[src/rtl/urx_pkg.sv]
// Shared types and constants for the UART register-command receiver.
// Bit-FSM states, frame byte indices and the command module ID.
package urx_pkg;

   typedef enum logic [2:0] {
      ST_IDLE,
      ST_START,
      ST_DATA,
      ST_PARITY,
      ST_STOP,
      ST_WAIT_HI
   } urx_state_e;

   localparam int unsigned URX_FRAME_LEN = 4;
   localparam logic [6:0]  URX_MOD_ID    = 7'h02;

   localparam logic [1:0] IDX_CMD    = 2'd0;
   localparam logic [1:0] IDX_ADDR_H = 2'd1;
   localparam logic [1:0] IDX_ADDR_L = 2'd2;
   localparam logic [1:0] IDX_DATA   = 2'(URX_FRAME_LEN - 1);

   function automatic logic cmd_ok(input logic [7:0] cmd);
      return cmd[6:0] == URX_MOD_ID;
   endfunction

endpackage

[src/rtl/urx_byte.sv]
// UART byte receiver: 2-FF synchronizer, baud counter and bit FSM (8N1).
// Define URX_PARITY_EN to expect an even-parity bit between bit7 and stop.
module urx_byte
   import urx_pkg::*;
#(
   parameter int unsigned BAUD_DIV = 868
) (
   input  logic       clk_sys,
   input  logic       rst_n,
   input  logic       uart_rx,
   output logic       byte_vld,
   output logic [7:0] byte_data,
   output logic       byte_err,
   output logic       rx_busy
);

   localparam logic [15:0] DIV_M1  = 16'(BAUD_DIV - 1);
   localparam logic [15:0] HALF_M1 = 16'(BAUD_DIV / 2 - 1);

   logic [1:0]  sync_q;
   logic        rx_s;
   urx_state_e  state_q, state_d;
   logic [15:0] cnt_q, cnt_d;
   logic [2:0]  bit_q, bit_d;
   logic [7:0]  shift_q, shift_d;
   logic        vld_d, err_d;
   logic        stop_ok;
`ifdef URX_PARITY_EN
   logic        par_q, par_d;
`endif

   assign rx_s      = sync_q[1];
   assign byte_data = shift_q;
   assign rx_busy   = (state_q != ST_IDLE);

`ifdef URX_PARITY_EN
   assign stop_ok = rx_s && (par_q == ^shift_q);
`else
   assign stop_ok = rx_s;
`endif

   always_ff @(posedge clk_sys or negedge rst_n) begin
      if (!rst_n) begin
         sync_q   <= '1;
         state_q  <= ST_IDLE;
         cnt_q    <= '0;
         bit_q    <= '0;
         shift_q  <= '0;
         byte_vld <= 1'b0;
         byte_err <= 1'b0;
`ifdef URX_PARITY_EN
         par_q    <= 1'b0;
`endif
      end else begin
         sync_q   <= {sync_q[0], uart_rx};
         state_q  <= state_d;
         cnt_q    <= cnt_d;
         bit_q    <= bit_d;
         shift_q  <= shift_d;
         byte_vld <= vld_d;
         byte_err <= err_d;
`ifdef URX_PARITY_EN
         par_q    <= par_d;
`endif
      end
   end

   always_comb begin
      state_d = state_q;
      cnt_d   = cnt_q + 16'd1;
      bit_d   = bit_q;
      shift_d = shift_q;
      vld_d   = 1'b0;
      err_d   = 1'b0;
`ifdef URX_PARITY_EN
      par_d   = par_q;
`endif
      unique case (state_q)
         ST_IDLE: begin
            cnt_d = '0;
            if (!rx_s) state_d = ST_START;
         end
         // Half-bit recheck rejects glitches and centres every later sample.
         ST_START: begin
            if (cnt_q == HALF_M1) begin
               cnt_d   = '0;
               bit_d   = '0;
               state_d = rx_s ? ST_IDLE : ST_DATA;
            end
         end
         ST_DATA: begin
            if (cnt_q == DIV_M1) begin
               cnt_d   = '0;
               shift_d = {rx_s, shift_q[7:1]};
               bit_d   = bit_q + 3'd1;
               if (bit_q == 3'd7) begin
`ifdef URX_PARITY_EN
                  state_d = ST_PARITY;
`else
                  state_d = ST_STOP;
`endif
               end
            end
         end
`ifdef URX_PARITY_EN
         ST_PARITY: begin
            if (cnt_q == DIV_M1) begin
               cnt_d   = '0;
               par_d   = rx_s;
               state_d = ST_STOP;
            end
         end
`endif
         ST_STOP: begin
            if (cnt_q == DIV_M1) begin
               cnt_d = '0;
               if (stop_ok) begin
                  vld_d   = 1'b1;
                  state_d = ST_IDLE;
               end else begin
                  err_d   = 1'b1;
                  state_d = ST_WAIT_HI;
               end
            end
         end
         ST_WAIT_HI: begin
            cnt_d = '0;
            if (rx_s) state_d = ST_IDLE;
         end
         default: begin
            cnt_d   = '0;
            state_d = ST_IDLE;
         end
      endcase
   end

endmodule

[src/rtl/urx_cmd.sv]
// UART register-command decoder: assembles CMD/ADDR_H/ADDR_L/DATA frames into
// cfg_wr/cfg_rd strobes, with an inter-byte gap timeout. Option: URX_PARITY_EN.
module urx_cmd
   import urx_pkg::*;
#(
   parameter int unsigned BAUD_DIV = 868,
   parameter int unsigned GAP_BITS = 16
) (
   input  logic        clk_sys,
   input  logic        rst_n,
   input  logic        uart_rx,
   output logic        cfg_wr,
   output logic        cfg_rd,
   output logic [15:0] cfg_addr,
   output logic [7:0]  cfg_wdata,
   output logic        err_frm,
   output logic        err_cmd
);

   localparam logic [31:0] GAP_LIMIT = 32'(GAP_BITS * BAUD_DIV);

   logic        byte_vld, byte_err, rx_busy;
   logic [7:0]  byte_data;
   logic [1:0]  idx_q;
   logic        is_wr_q;
   logic [7:0]  addr_h_q, addr_l_q;
   logic [31:0] gap_q;

   urx_byte #(
      .BAUD_DIV (BAUD_DIV)
   ) u_byte (
      .clk_sys   (clk_sys),
      .rst_n     (rst_n),
      .uart_rx   (uart_rx),
      .byte_vld  (byte_vld),
      .byte_data (byte_data),
      .byte_err  (byte_err),
      .rx_busy   (rx_busy)
   );

   always_ff @(posedge clk_sys or negedge rst_n) begin
      if (!rst_n) begin
         cfg_wr    <= 1'b0;
         cfg_rd    <= 1'b0;
         cfg_addr  <= '0;
         cfg_wdata <= '0;
         err_frm   <= 1'b0;
         err_cmd   <= 1'b0;
         idx_q     <= IDX_CMD;
         is_wr_q   <= 1'b0;
         addr_h_q  <= '0;
         addr_l_q  <= '0;
         gap_q     <= '0;
      end else begin
         cfg_wr  <= 1'b0;
         cfg_rd  <= 1'b0;
         err_frm <= 1'b0;
         err_cmd <= 1'b0;
         if (byte_err) begin
            err_frm <= 1'b1;
            idx_q   <= IDX_CMD;
         end else if (byte_vld) begin
            gap_q <= '0;
            case (idx_q)
               IDX_CMD: begin
                  if (cmd_ok(byte_data)) begin
                     is_wr_q <= byte_data[7];
                     idx_q   <= IDX_ADDR_H;
                  end else begin
                     err_cmd <= 1'b1;
                  end
               end
               IDX_ADDR_H: begin
                  addr_h_q <= byte_data;
                  idx_q    <= IDX_ADDR_L;
               end
               IDX_ADDR_L: begin
                  addr_l_q <= byte_data;
                  idx_q    <= IDX_DATA;
               end
               default: begin
                  cfg_wr   <= is_wr_q;
                  cfg_rd   <= !is_wr_q;
                  cfg_addr <= {addr_h_q, addr_l_q};
                  if (is_wr_q) cfg_wdata <= byte_data;
                  idx_q    <= IDX_CMD;
               end
            endcase
         // Gap timer runs only while the line is idle between bytes of a frame.
         end else if (idx_q != IDX_CMD && !rx_busy) begin
            if (gap_q >= GAP_LIMIT) idx_q <= IDX_CMD;
            else                    gap_q <= gap_q + 32'd1;
         end
      end
   end

endmodule

[config.mk]
export PLATFORM = asap7
export DESIGN_NAME = urx_cmd
export DESIGN_NICKNAME = d
export VERILOG_FILES = /design/src/rtl/urx_pkg.sv /design/src/rtl/urx_byte.sv /design/src/rtl/urx_cmd.sv
export SDC_FILE = /design/constraint.sdc
export NUM_CORES = 1
export LEC_CHECK = 0
export BUFFER_PORTS_ARGS = -buffer_cell BUFx2_ASAP7_75t_R
export CELL_PAD_IN_SITES_DETAIL_PLACEMENT = 2
export CELL_PAD_IN_SITES_GLOBAL_PLACEMENT = 2
export CORE_MARGIN = 0.5
export CORE_UTILIZATION = 43
export CORNER = TC
export CTS_CLUSTER_DIAMETER = 8
export DETAILED_ROUTE_END_ITERATION = 16
export GPL_TIMING_DRIVEN = 1
export HOLD_SLACK_MARGIN = 12.0
export MAX_ROUTING_LAYER = M5
export PLACE_DENSITY = 0.89
export SLEW_MARGIN = 25
export SYNTH_ARGS = -nofsm -noshare
export SYNTH_HDL_FRONTEND = slang
export SYNTH_SLANG_ARGS = --single-unit
export TNS_END_PERCENT = 30
[constraint.sdc]
# times in ps, capacitances in fF
create_clock -name clk_sys -period 390 [get_ports clk_sys]
set_input_delay 39 -clock clk_sys [delete_from_list [all_inputs] [get_ports clk_sys]]
set_output_delay 39 -clock clk_sys [all_outputs]
set_load 3 [all_outputs]
==> results.cfg, run 1 <==
[floorplan]
start_util = 0.4363
num_io_pins = 31
coreArea_um2 = 176.5
die_h_um = 14.38
die_w_um = 14.38
die_area_um2 = 206.8
rows = 49

[run_status]
status = completed

[logic_synthesis]
syn_area_per_cell_um2 = 0.1581
async_reset_ff_frac = 1.000
yosysTopAreaCell = DFFASRHQNx1
synth-seq-cells = 113
synth_cell_type_count = 34
seq_area_frac_synth = 0.5563
ys_warn_count = 1
syn-cell-area_um2 = 77.00
synthTopCellsByArea = DFFASRHQNx1 (56%), NAND2x1 (4.7%), OA21x2 (4.5%), AND3x1 (4.0%), AOI21x1 (3.8%)
synth_most_common_cell = DFFASRHQNx1
synth_top_area_frac = 0.5563
syn_inst = 487
synthFlopType = DFFASRHQNx1
synth_commonest_cells = DFFASRHQNx1 (113), INVx1 (57), NAND2x1 (41)

[timing]
tns_ps = 0
rsz0062_at_grt = false
setup_violations = 0
fin_skew_ps = 5.015
fin_crit_sh = 0.8658
period_needed_ps = 337.7
slew_viol_final = 0
max-slew-margin-rel = 0.5447
max_freq_mhz = 2961
hold_violations = 0
tightest_slew_ps = 145.7

[place]
placed_area_um2 = 86.11
portBuffers = 30
place.gp.congestion = 0.5541
detailed_place_hpwl_mm = 1.007

[final_layout]
syn2layout_area_growth_pct = 19.96
drive_gt1_frac = 0.2473
num_antenna_cells = 0
finalInstanceArea_um2 = 92.36
fin_nets = 649

[clock_network]
htree_levels = 4
cts_buffers = 17
cts_tree = built
clk_pin_slew_ps = 14
cts.sinks = 113
clk_latency_ps = 83
cts_max_path_buffers = 2
cts-root-buf = BUFx4

[worst_setup_path]
r2r-end = u_byte.cnt_q[15]$_DFF_PN0_
criticalPathCategory = flip-flop to flip-flop
r2r_setup_slack_ps = 52
worst_path_max_delay_cell = DFFASRHQNx1
timing.reg2reg.worst_path_depth = 5
cp_max_fo = 7
worstPathArrival_ps = 400
cp-end-kind = flip-flop
crit_path_end = u_byte.cnt_q[15]$_DFF_PN0_
critPathMostFrequentCell = OR4x1
slowest_delay_ps = 84
crit_path_start = u_byte.cnt_q[0]$_DFF_PN0_
start_kind = flip-flop
path_cells = OR5x1 -> OR4x1 -> OR4x1 -> XOR2x2 -> AND2x4
crit_required_ps = 452
r2r-start = u_byte.cnt_q[0]$_DFF_PN0_

[route]
drtPass1Iterations = 3
drc = 0
drtIter0Drc = 107
antenna_left = 0
routed-via-count = 4964
avgRoutedWirePerCell_um = 2.015
drt-vias-per-instance = 6.557
routed_wl_mm = 1.525

[global_routing]
track_usage = 0.1195
grt_pass1_vias = 4913
grt_first_pass_wirelength_mm = 2.441
grt_overflow = 0
grt_max_degree = 53

[min_path]
hold_path_class = primary input to asynchronous set/reset pin

[pwr]
p_leak_nw = 71.72
vdd_drop_max_uv = 2429
power-per-cell-area_mw_per_mm2 = 6443

[flow_run]
cap_violations = 0
cell families after synthesis:
family          share of synthesized area
other cells                     0.0005681
buf+inv                           0.05283
xor+xnor                          0.01041
compound gates                     0.1401
simple gates                       0.2397
flops                              0.5563
sequential cells by signal, summed over array words and instances, names as in the netlist:
register,flops
addr_h_q,8
addr_l_q,8
cfg_addr,16
cfg_rd,1
cfg_wdata,8
cfg_wr,1
err_cmd,1
err_frm,1
gap_q,32
idx_q,2
is_wr_q,1
u_byte.bit_q,3
u_byte.byte_data,8
u_byte.byte_err,1
u_byte.byte_vld,1
u_byte.cnt_q,16
u_byte.state_q,3
u_byte.sync_q,2
layout make-up:
cell class                 instances  area, um2
tie                              113      4.943
fill                            1102      84.10
clock buffer                      21      4.155
sequential                       113      42.84
multi-input combinational        296      30.05
clock inverter                    11     0.9185
tap                               98      2.858
timing repair buffer              48      4.112
inverter                          57      2.493
timing repair:
action / 4_1_cts / 5_1_grt
setup buffers: 0 / 0
endpoints found under the hold margin: 53 / 0
hold buffers: 9 / 0
resized for setup: 0 / 0
critical path: cells and delay by family, from the launching register on:
family        cells  cell delay, ps
xor+xnor          1              37
flops             1              84
simple gates      4             194
stage by stage:
step | cells | power [W] | worst slack (ps) | hold WS (ps) | util
after global placement | 714 | 0.0002101 | 64.34 | 44.44 | 0.4880
after global routing | 757 | 0.0006135 | 44.99 | 19.59 | 0.5234
after floorplan | 599 | 0.0002022 | 75.82 | 12.33 | -
after CTS | 755 | 0.0005971 | 53.37 | 21.39 | 0.5204
after detailed placement | 714 | 0.0002102 | 59.69 | 44.51 | 0.4880
final | 757 | 0.0005951 | 52.32 | 22.82 | 0.5234
where the power goes:
| part | internal, W | switching (W) | total (W) |
|---|---|---|---|
| Sequential | 0.000189 | 0.000000391 | 0.000190 |
| Combinational | 0.00000386 | 0.0000163 | 0.0000202 |
| Clock | 0.000232 | 0.000154 | 0.000385 |
| Total | 0.000425 | 0.000170 | 0.000595 |
layer usage:
metal | up-vias | global-route usage | wire [um]
M5 | 0 | 0.02743 | 30
M3 | 169 | 0.2003 | 842
M2 | 2916 | 0.1968 | 577
M4 | 29 | 0.02353 | 74
M7 | - | - | 0
M1 | 1850 | - | -
M6 | 0 | - | 0
placed cells by master (no fill, tap or decap), types with 2 or more instances in the layout:
cell,netlist,routed
DFFASRHQNx1,113,113
TIEHIx1,1,113
INVx1,57,57
NAND2x1,41,41
BUFx2,16,38
AND3x1,35,35
OA21x2,34,34
NOR2x1,29,29
AND2x2,28,28
AOI21x1,25,25
AND4x1,20,20
BUFx10,0,19
OR3x1,16,16
OR4x1,11,11
OAI21x1,8,8
OR2x2,7,7
AO21x1,7,7
INVx3,0,6
BUFx3,3,6
OA211x2,5,5
AND5x1,4,4
XOR2x2,4,4
NOR3x1,3,3
AOI211x1,3,3
INVx4,0,3
OR5x1,2,2
NAND3x1,2,2
OA31x2,2,2
AO32x1,2,2
AOI221x1,2,2
BUFx12f,0,2
BUFx6f,1,2
worst min-delay path by stage:
stage          startpoint  depth (start not counted)                          to  slack (ps)
2_1_floorplan       rst_n                          0  u_byte.sync_q[0]$_DFF_PN1_          12
5_1_grt             rst_n                          5  u_byte.cnt_q[13]$_DFF_PN0_          20
3_3_place_gp      uart_rx                          1  u_byte.sync_q[0]$_DFF_PN1_          44
4_1_cts             rst_n                          5    cfg_wdata[4]$_DFFE_PN0P_          21
6_report            rst_n                          5            cfg_rd$_DFF_PN0_          23
3_5_place_dp      uart_rx                          1  u_byte.sync_q[0]$_DFF_PN1_          45
(Power assumes the default switching activity.)
==> inputs of run 2 (changes only) <==
CORE_ASPECT_RATIO = 0.75   (was not set)
SYNTH_HIERARCHICAL = 1   (was not set)
SYNTH_MINIMUM_KEEP_SIZE = 0   (was not set)
==> run 2 against run 1 <==
  * Final cell count down 2.6%
  * Combinational power down 3%
  * Clock skew up 0.22 ps
  * Worst hold slack worse by 0.94 ps
  * Register-to-register slack worse by 20 ps
  * Area after synthesis down 1.7%
  * Non-clock buffer count unchanged
==> results.cfg, run 2 <==
[run_status]
status = completed

[floorplan]
die_area_um2 = 203.7
rows = 42
start_util = 0.4381
num_io_pins = 31
die_h_um = 12.49
coreArea_um2 = 172.7
die_w_um = 16.32

[final_layout]
num_antenna_cells = 0
regMostFlops = gap_q
seqCellArea_um2 = 42.84
fin_nets = 644
multi_input_comb_area_um2 = 28.46
syn2layout_area_growth_pct = 20.39
largest_reg_flops = 32
drive_gt1_frac = 0.2557
final_cell_mix = DFFASRHQNx1 (113), TIEHIx1 (113), INVx1 (64)
largestRegisters = gap_q x32, cfg_addr x16, u_byte/cnt_q x16
fillers = 1100

[global_routing]
use_m4 = 0.02603
use_m3 = 0.2068
grt_max_degree = 54
grt_first_pass_wirelength_mm = 2.504
busiest_layer = M2
grt_overflow = 0
grt_pass1_vias = 4754
track_usage = 0.1292
m2_usage = 0.2284

[timing]
tns_ps = 0
max-slew-margin-rel = 0.5192
max_freq_mhz = 2799
hold_violations = 0
fin_skew_ps = 5.234
tightest_slew_ps = 153.9
period_needed_ps = 357.2
hold_ws_ps = 21.88
slew_viol_final = 0
rsz0062_at_grt = false
fin_crit_sh = 0.9160
setup_violations = 0

[logic_synthesis]
synth-seq-cells = 113
yosysTopAreaCell = DFFASRHQNx1
syn_area_per_cell_um2 = 0.1570
synth_commonest_cells = DFFASRHQNx1 (113), INVx1 (64), NAND2x1 (58)
syn_inst = 482
syn-cell-area_um2 = 75.66
synthFlopType = DFFASRHQNx1
seq_area_frac_synth = 0.5662
synth_cell_type_count = 34
ys_warn_count = 33
synthTopCellsByArea = DFFASRHQNx1 (57%), NAND2x1 (6.7%), OA21x2 (6.3%), INVx1 (3.7%), NOR2x1 (3.2%)
synth_top_area_frac = 0.5662
async_reset_ff_frac = 1.000
synth_most_common_cell = DFFASRHQNx1

[worst_setup_path]
cp-end-kind = flip-flop
cp_max_fo = 6
worst_path_max_delay_cell = DFFASRHQNx1
worstPathArrival_ps = 419
start_kind = flip-flop
slowest_delay_ps = 81
path_cells = OR5x1 -> OR5x1 -> OR5x1 -> XOR2x2 -> AND2x4
critPathMostFrequentCell = OR5x1
timing.reg2reg.worst_path_depth = 5
criticalPathCategory = flip-flop to flip-flop
crit_required_ps = 452

[flow_run]
cap_violations = 0

[route]
drtIter0Drc = 131
drtPass1Iterations = 4
drt-vias-per-instance = 6.647
routed-via-count = 4899
avgRoutedWirePerCell_um = 2.129
routed_wl_mm = 1.569
drc = 0
antenna_left = 0

[pwr]
p_leak_nw = 70.78
power-per-cell-area_mw_per_mm2 = 6857
switchingPower_w = 0.0001532
p_comb_frac = 0.031
p_total_w = 0.0006246
seqPwrFrac = 0.304
pwr-share-clk = 0.665
vdd_drop_max_uv = 3906
switching_share = 0.2453
p_int_w = 0.0004713

[clock_network]
cts_buffers = 17
clk_latency_ps = 82
cts_max_path_buffers = 2
cts.sinks = 113
postCtsSetupBuffers = 0
htree_levels = 4
cts-root-buf = BUFx4
clk_pin_slew_ps = 13
cts_tree = built

[place]
portBuffers = 30
detailed_place_hpwl_mm = 1.033
place.gp.congestion = 0.5553

[min_path]
hold_path_class = primary input to asynchronous set/reset pin
[run 2: changes by cell type after synthesis, sizes merged, moves of 3 or more]
| cell | delta |
|---|---|
| AND3 | -14 |
| OR5 | +5 |
| AO21 | +7 |
| AOI21 | -21 |
| AND4 | -8 |
| OA21 | +13 |
| OR2 | +3 |
| NAND2 | +17 |
| OR3 | +10 |
| INV | +8 |
| AND2 | -17 |
[run 2: metrics by stage]
stage	std cells	area [um2]	util	setup WS (ps)
after floorplan	593	80.51	-	53.89
after global placement	695	84.42	0.4889	45.65
after detailed placement	695	84.42	0.4889	40.00
after CTS	735	90.59	0.5246	33.34
after global routing	737	91.08	0.5274	25.60
final	737	91.08	0.5274	32.77
[run 2: final timing paths]
check / startpoint / endpoint / slack [ps]
setup / recovery: u_byte/cnt_q[1]$_DFF_PN0_ / u_byte/cnt_q[15]$_DFF_PN0_ / 33
hold / removal: rst_n / u_byte/sync_q[1]$_DFF_PN1_ / 22
setup reg to reg: u_byte/cnt_q[1]$_DFF_PN0_ / u_byte/cnt_q[15]$_DFF_PN0_ / 33
hold reg to reg: u_byte/sync_q[0]$_DFF_PN1_ / u_byte/sync_q[1]$_DFF_PN1_ / 45
max in group asynchronous: rst_n / cfg_addr[13]$_DFFE_PN0P_ / 244
min in group clk_sys: uart_rx / u_byte/sync_q[0]$_DFF_PN1_ / 28
[run 2: routing by layer]
metal / share of wire / vias to the layer above / routed length, um
M6: 0 / 0 / 0
M2: 0.40 / 2900 / 621
M5: 0.015 / 0 / 24
M3: 0.53 / 164 / 835
M4: 0.056 / 29 / 88
M1: - / 1806 / -
M7: 0 / - / 0
[run 2: cell families after synthesis]
| kind of cell | Yosys count | share of synthesized area |
|---|---|---|
| simple gates | 190 | 0.2370 |
| flops | 113 | 0.5662 |
| compound gates | 90 | 0.1328 |
| buf+inv | 84 | 0.05647 |
| xor+xnor | 3 | 0.006360 |
| other cells | 2 | 0.001156 |
[run 2: power by group through the flow]
stage / sequential (W) / combinational [W] / clock [W]
after floorplan: 0.000194 / 0.00000788 / 0
after global placement: 0.000194 / 0.0000155 / 0
after detailed placement: 0.000194 / 0.0000157 / 0
after CTS: 0.000190 / 0.0000173 / 0.000418
after global routing: 0.000189 / 0.0000214 / 0.000431
final: 0.000190 / 0.0000196 / 0.000415
[run 2: critical path, delay by kind of cell, from the launching register on]
kind | cells | cell delay [ps]
xor gates and xnor gates | 1 | 38
and+or+nand+nor | 4 | 218
DFF | 1 | 81
[run 2: repair_timing]
| action | in CTS | in global routing |
|---|---|---|
| gates resized for setup | 0 | 0 |
| endpoints found under the hold margin | 54 | 0 |
| setup endpoints to repair | 0 | 0 |
| hold buffers | 9 | 0 |
[run 2: layout make-up]
type | count | area share
timing repair buffer | 48 | 0.04418
inverter | 65 | 0.03138
clock inverter | 1 | 0.0009605
sequential | 113 | 0.4703
tie | 113 | 0.05427
tap | 84 | 0.02689
multi-input combinational | 283 | 0.3125
clock buffer | 30 | 0.05955
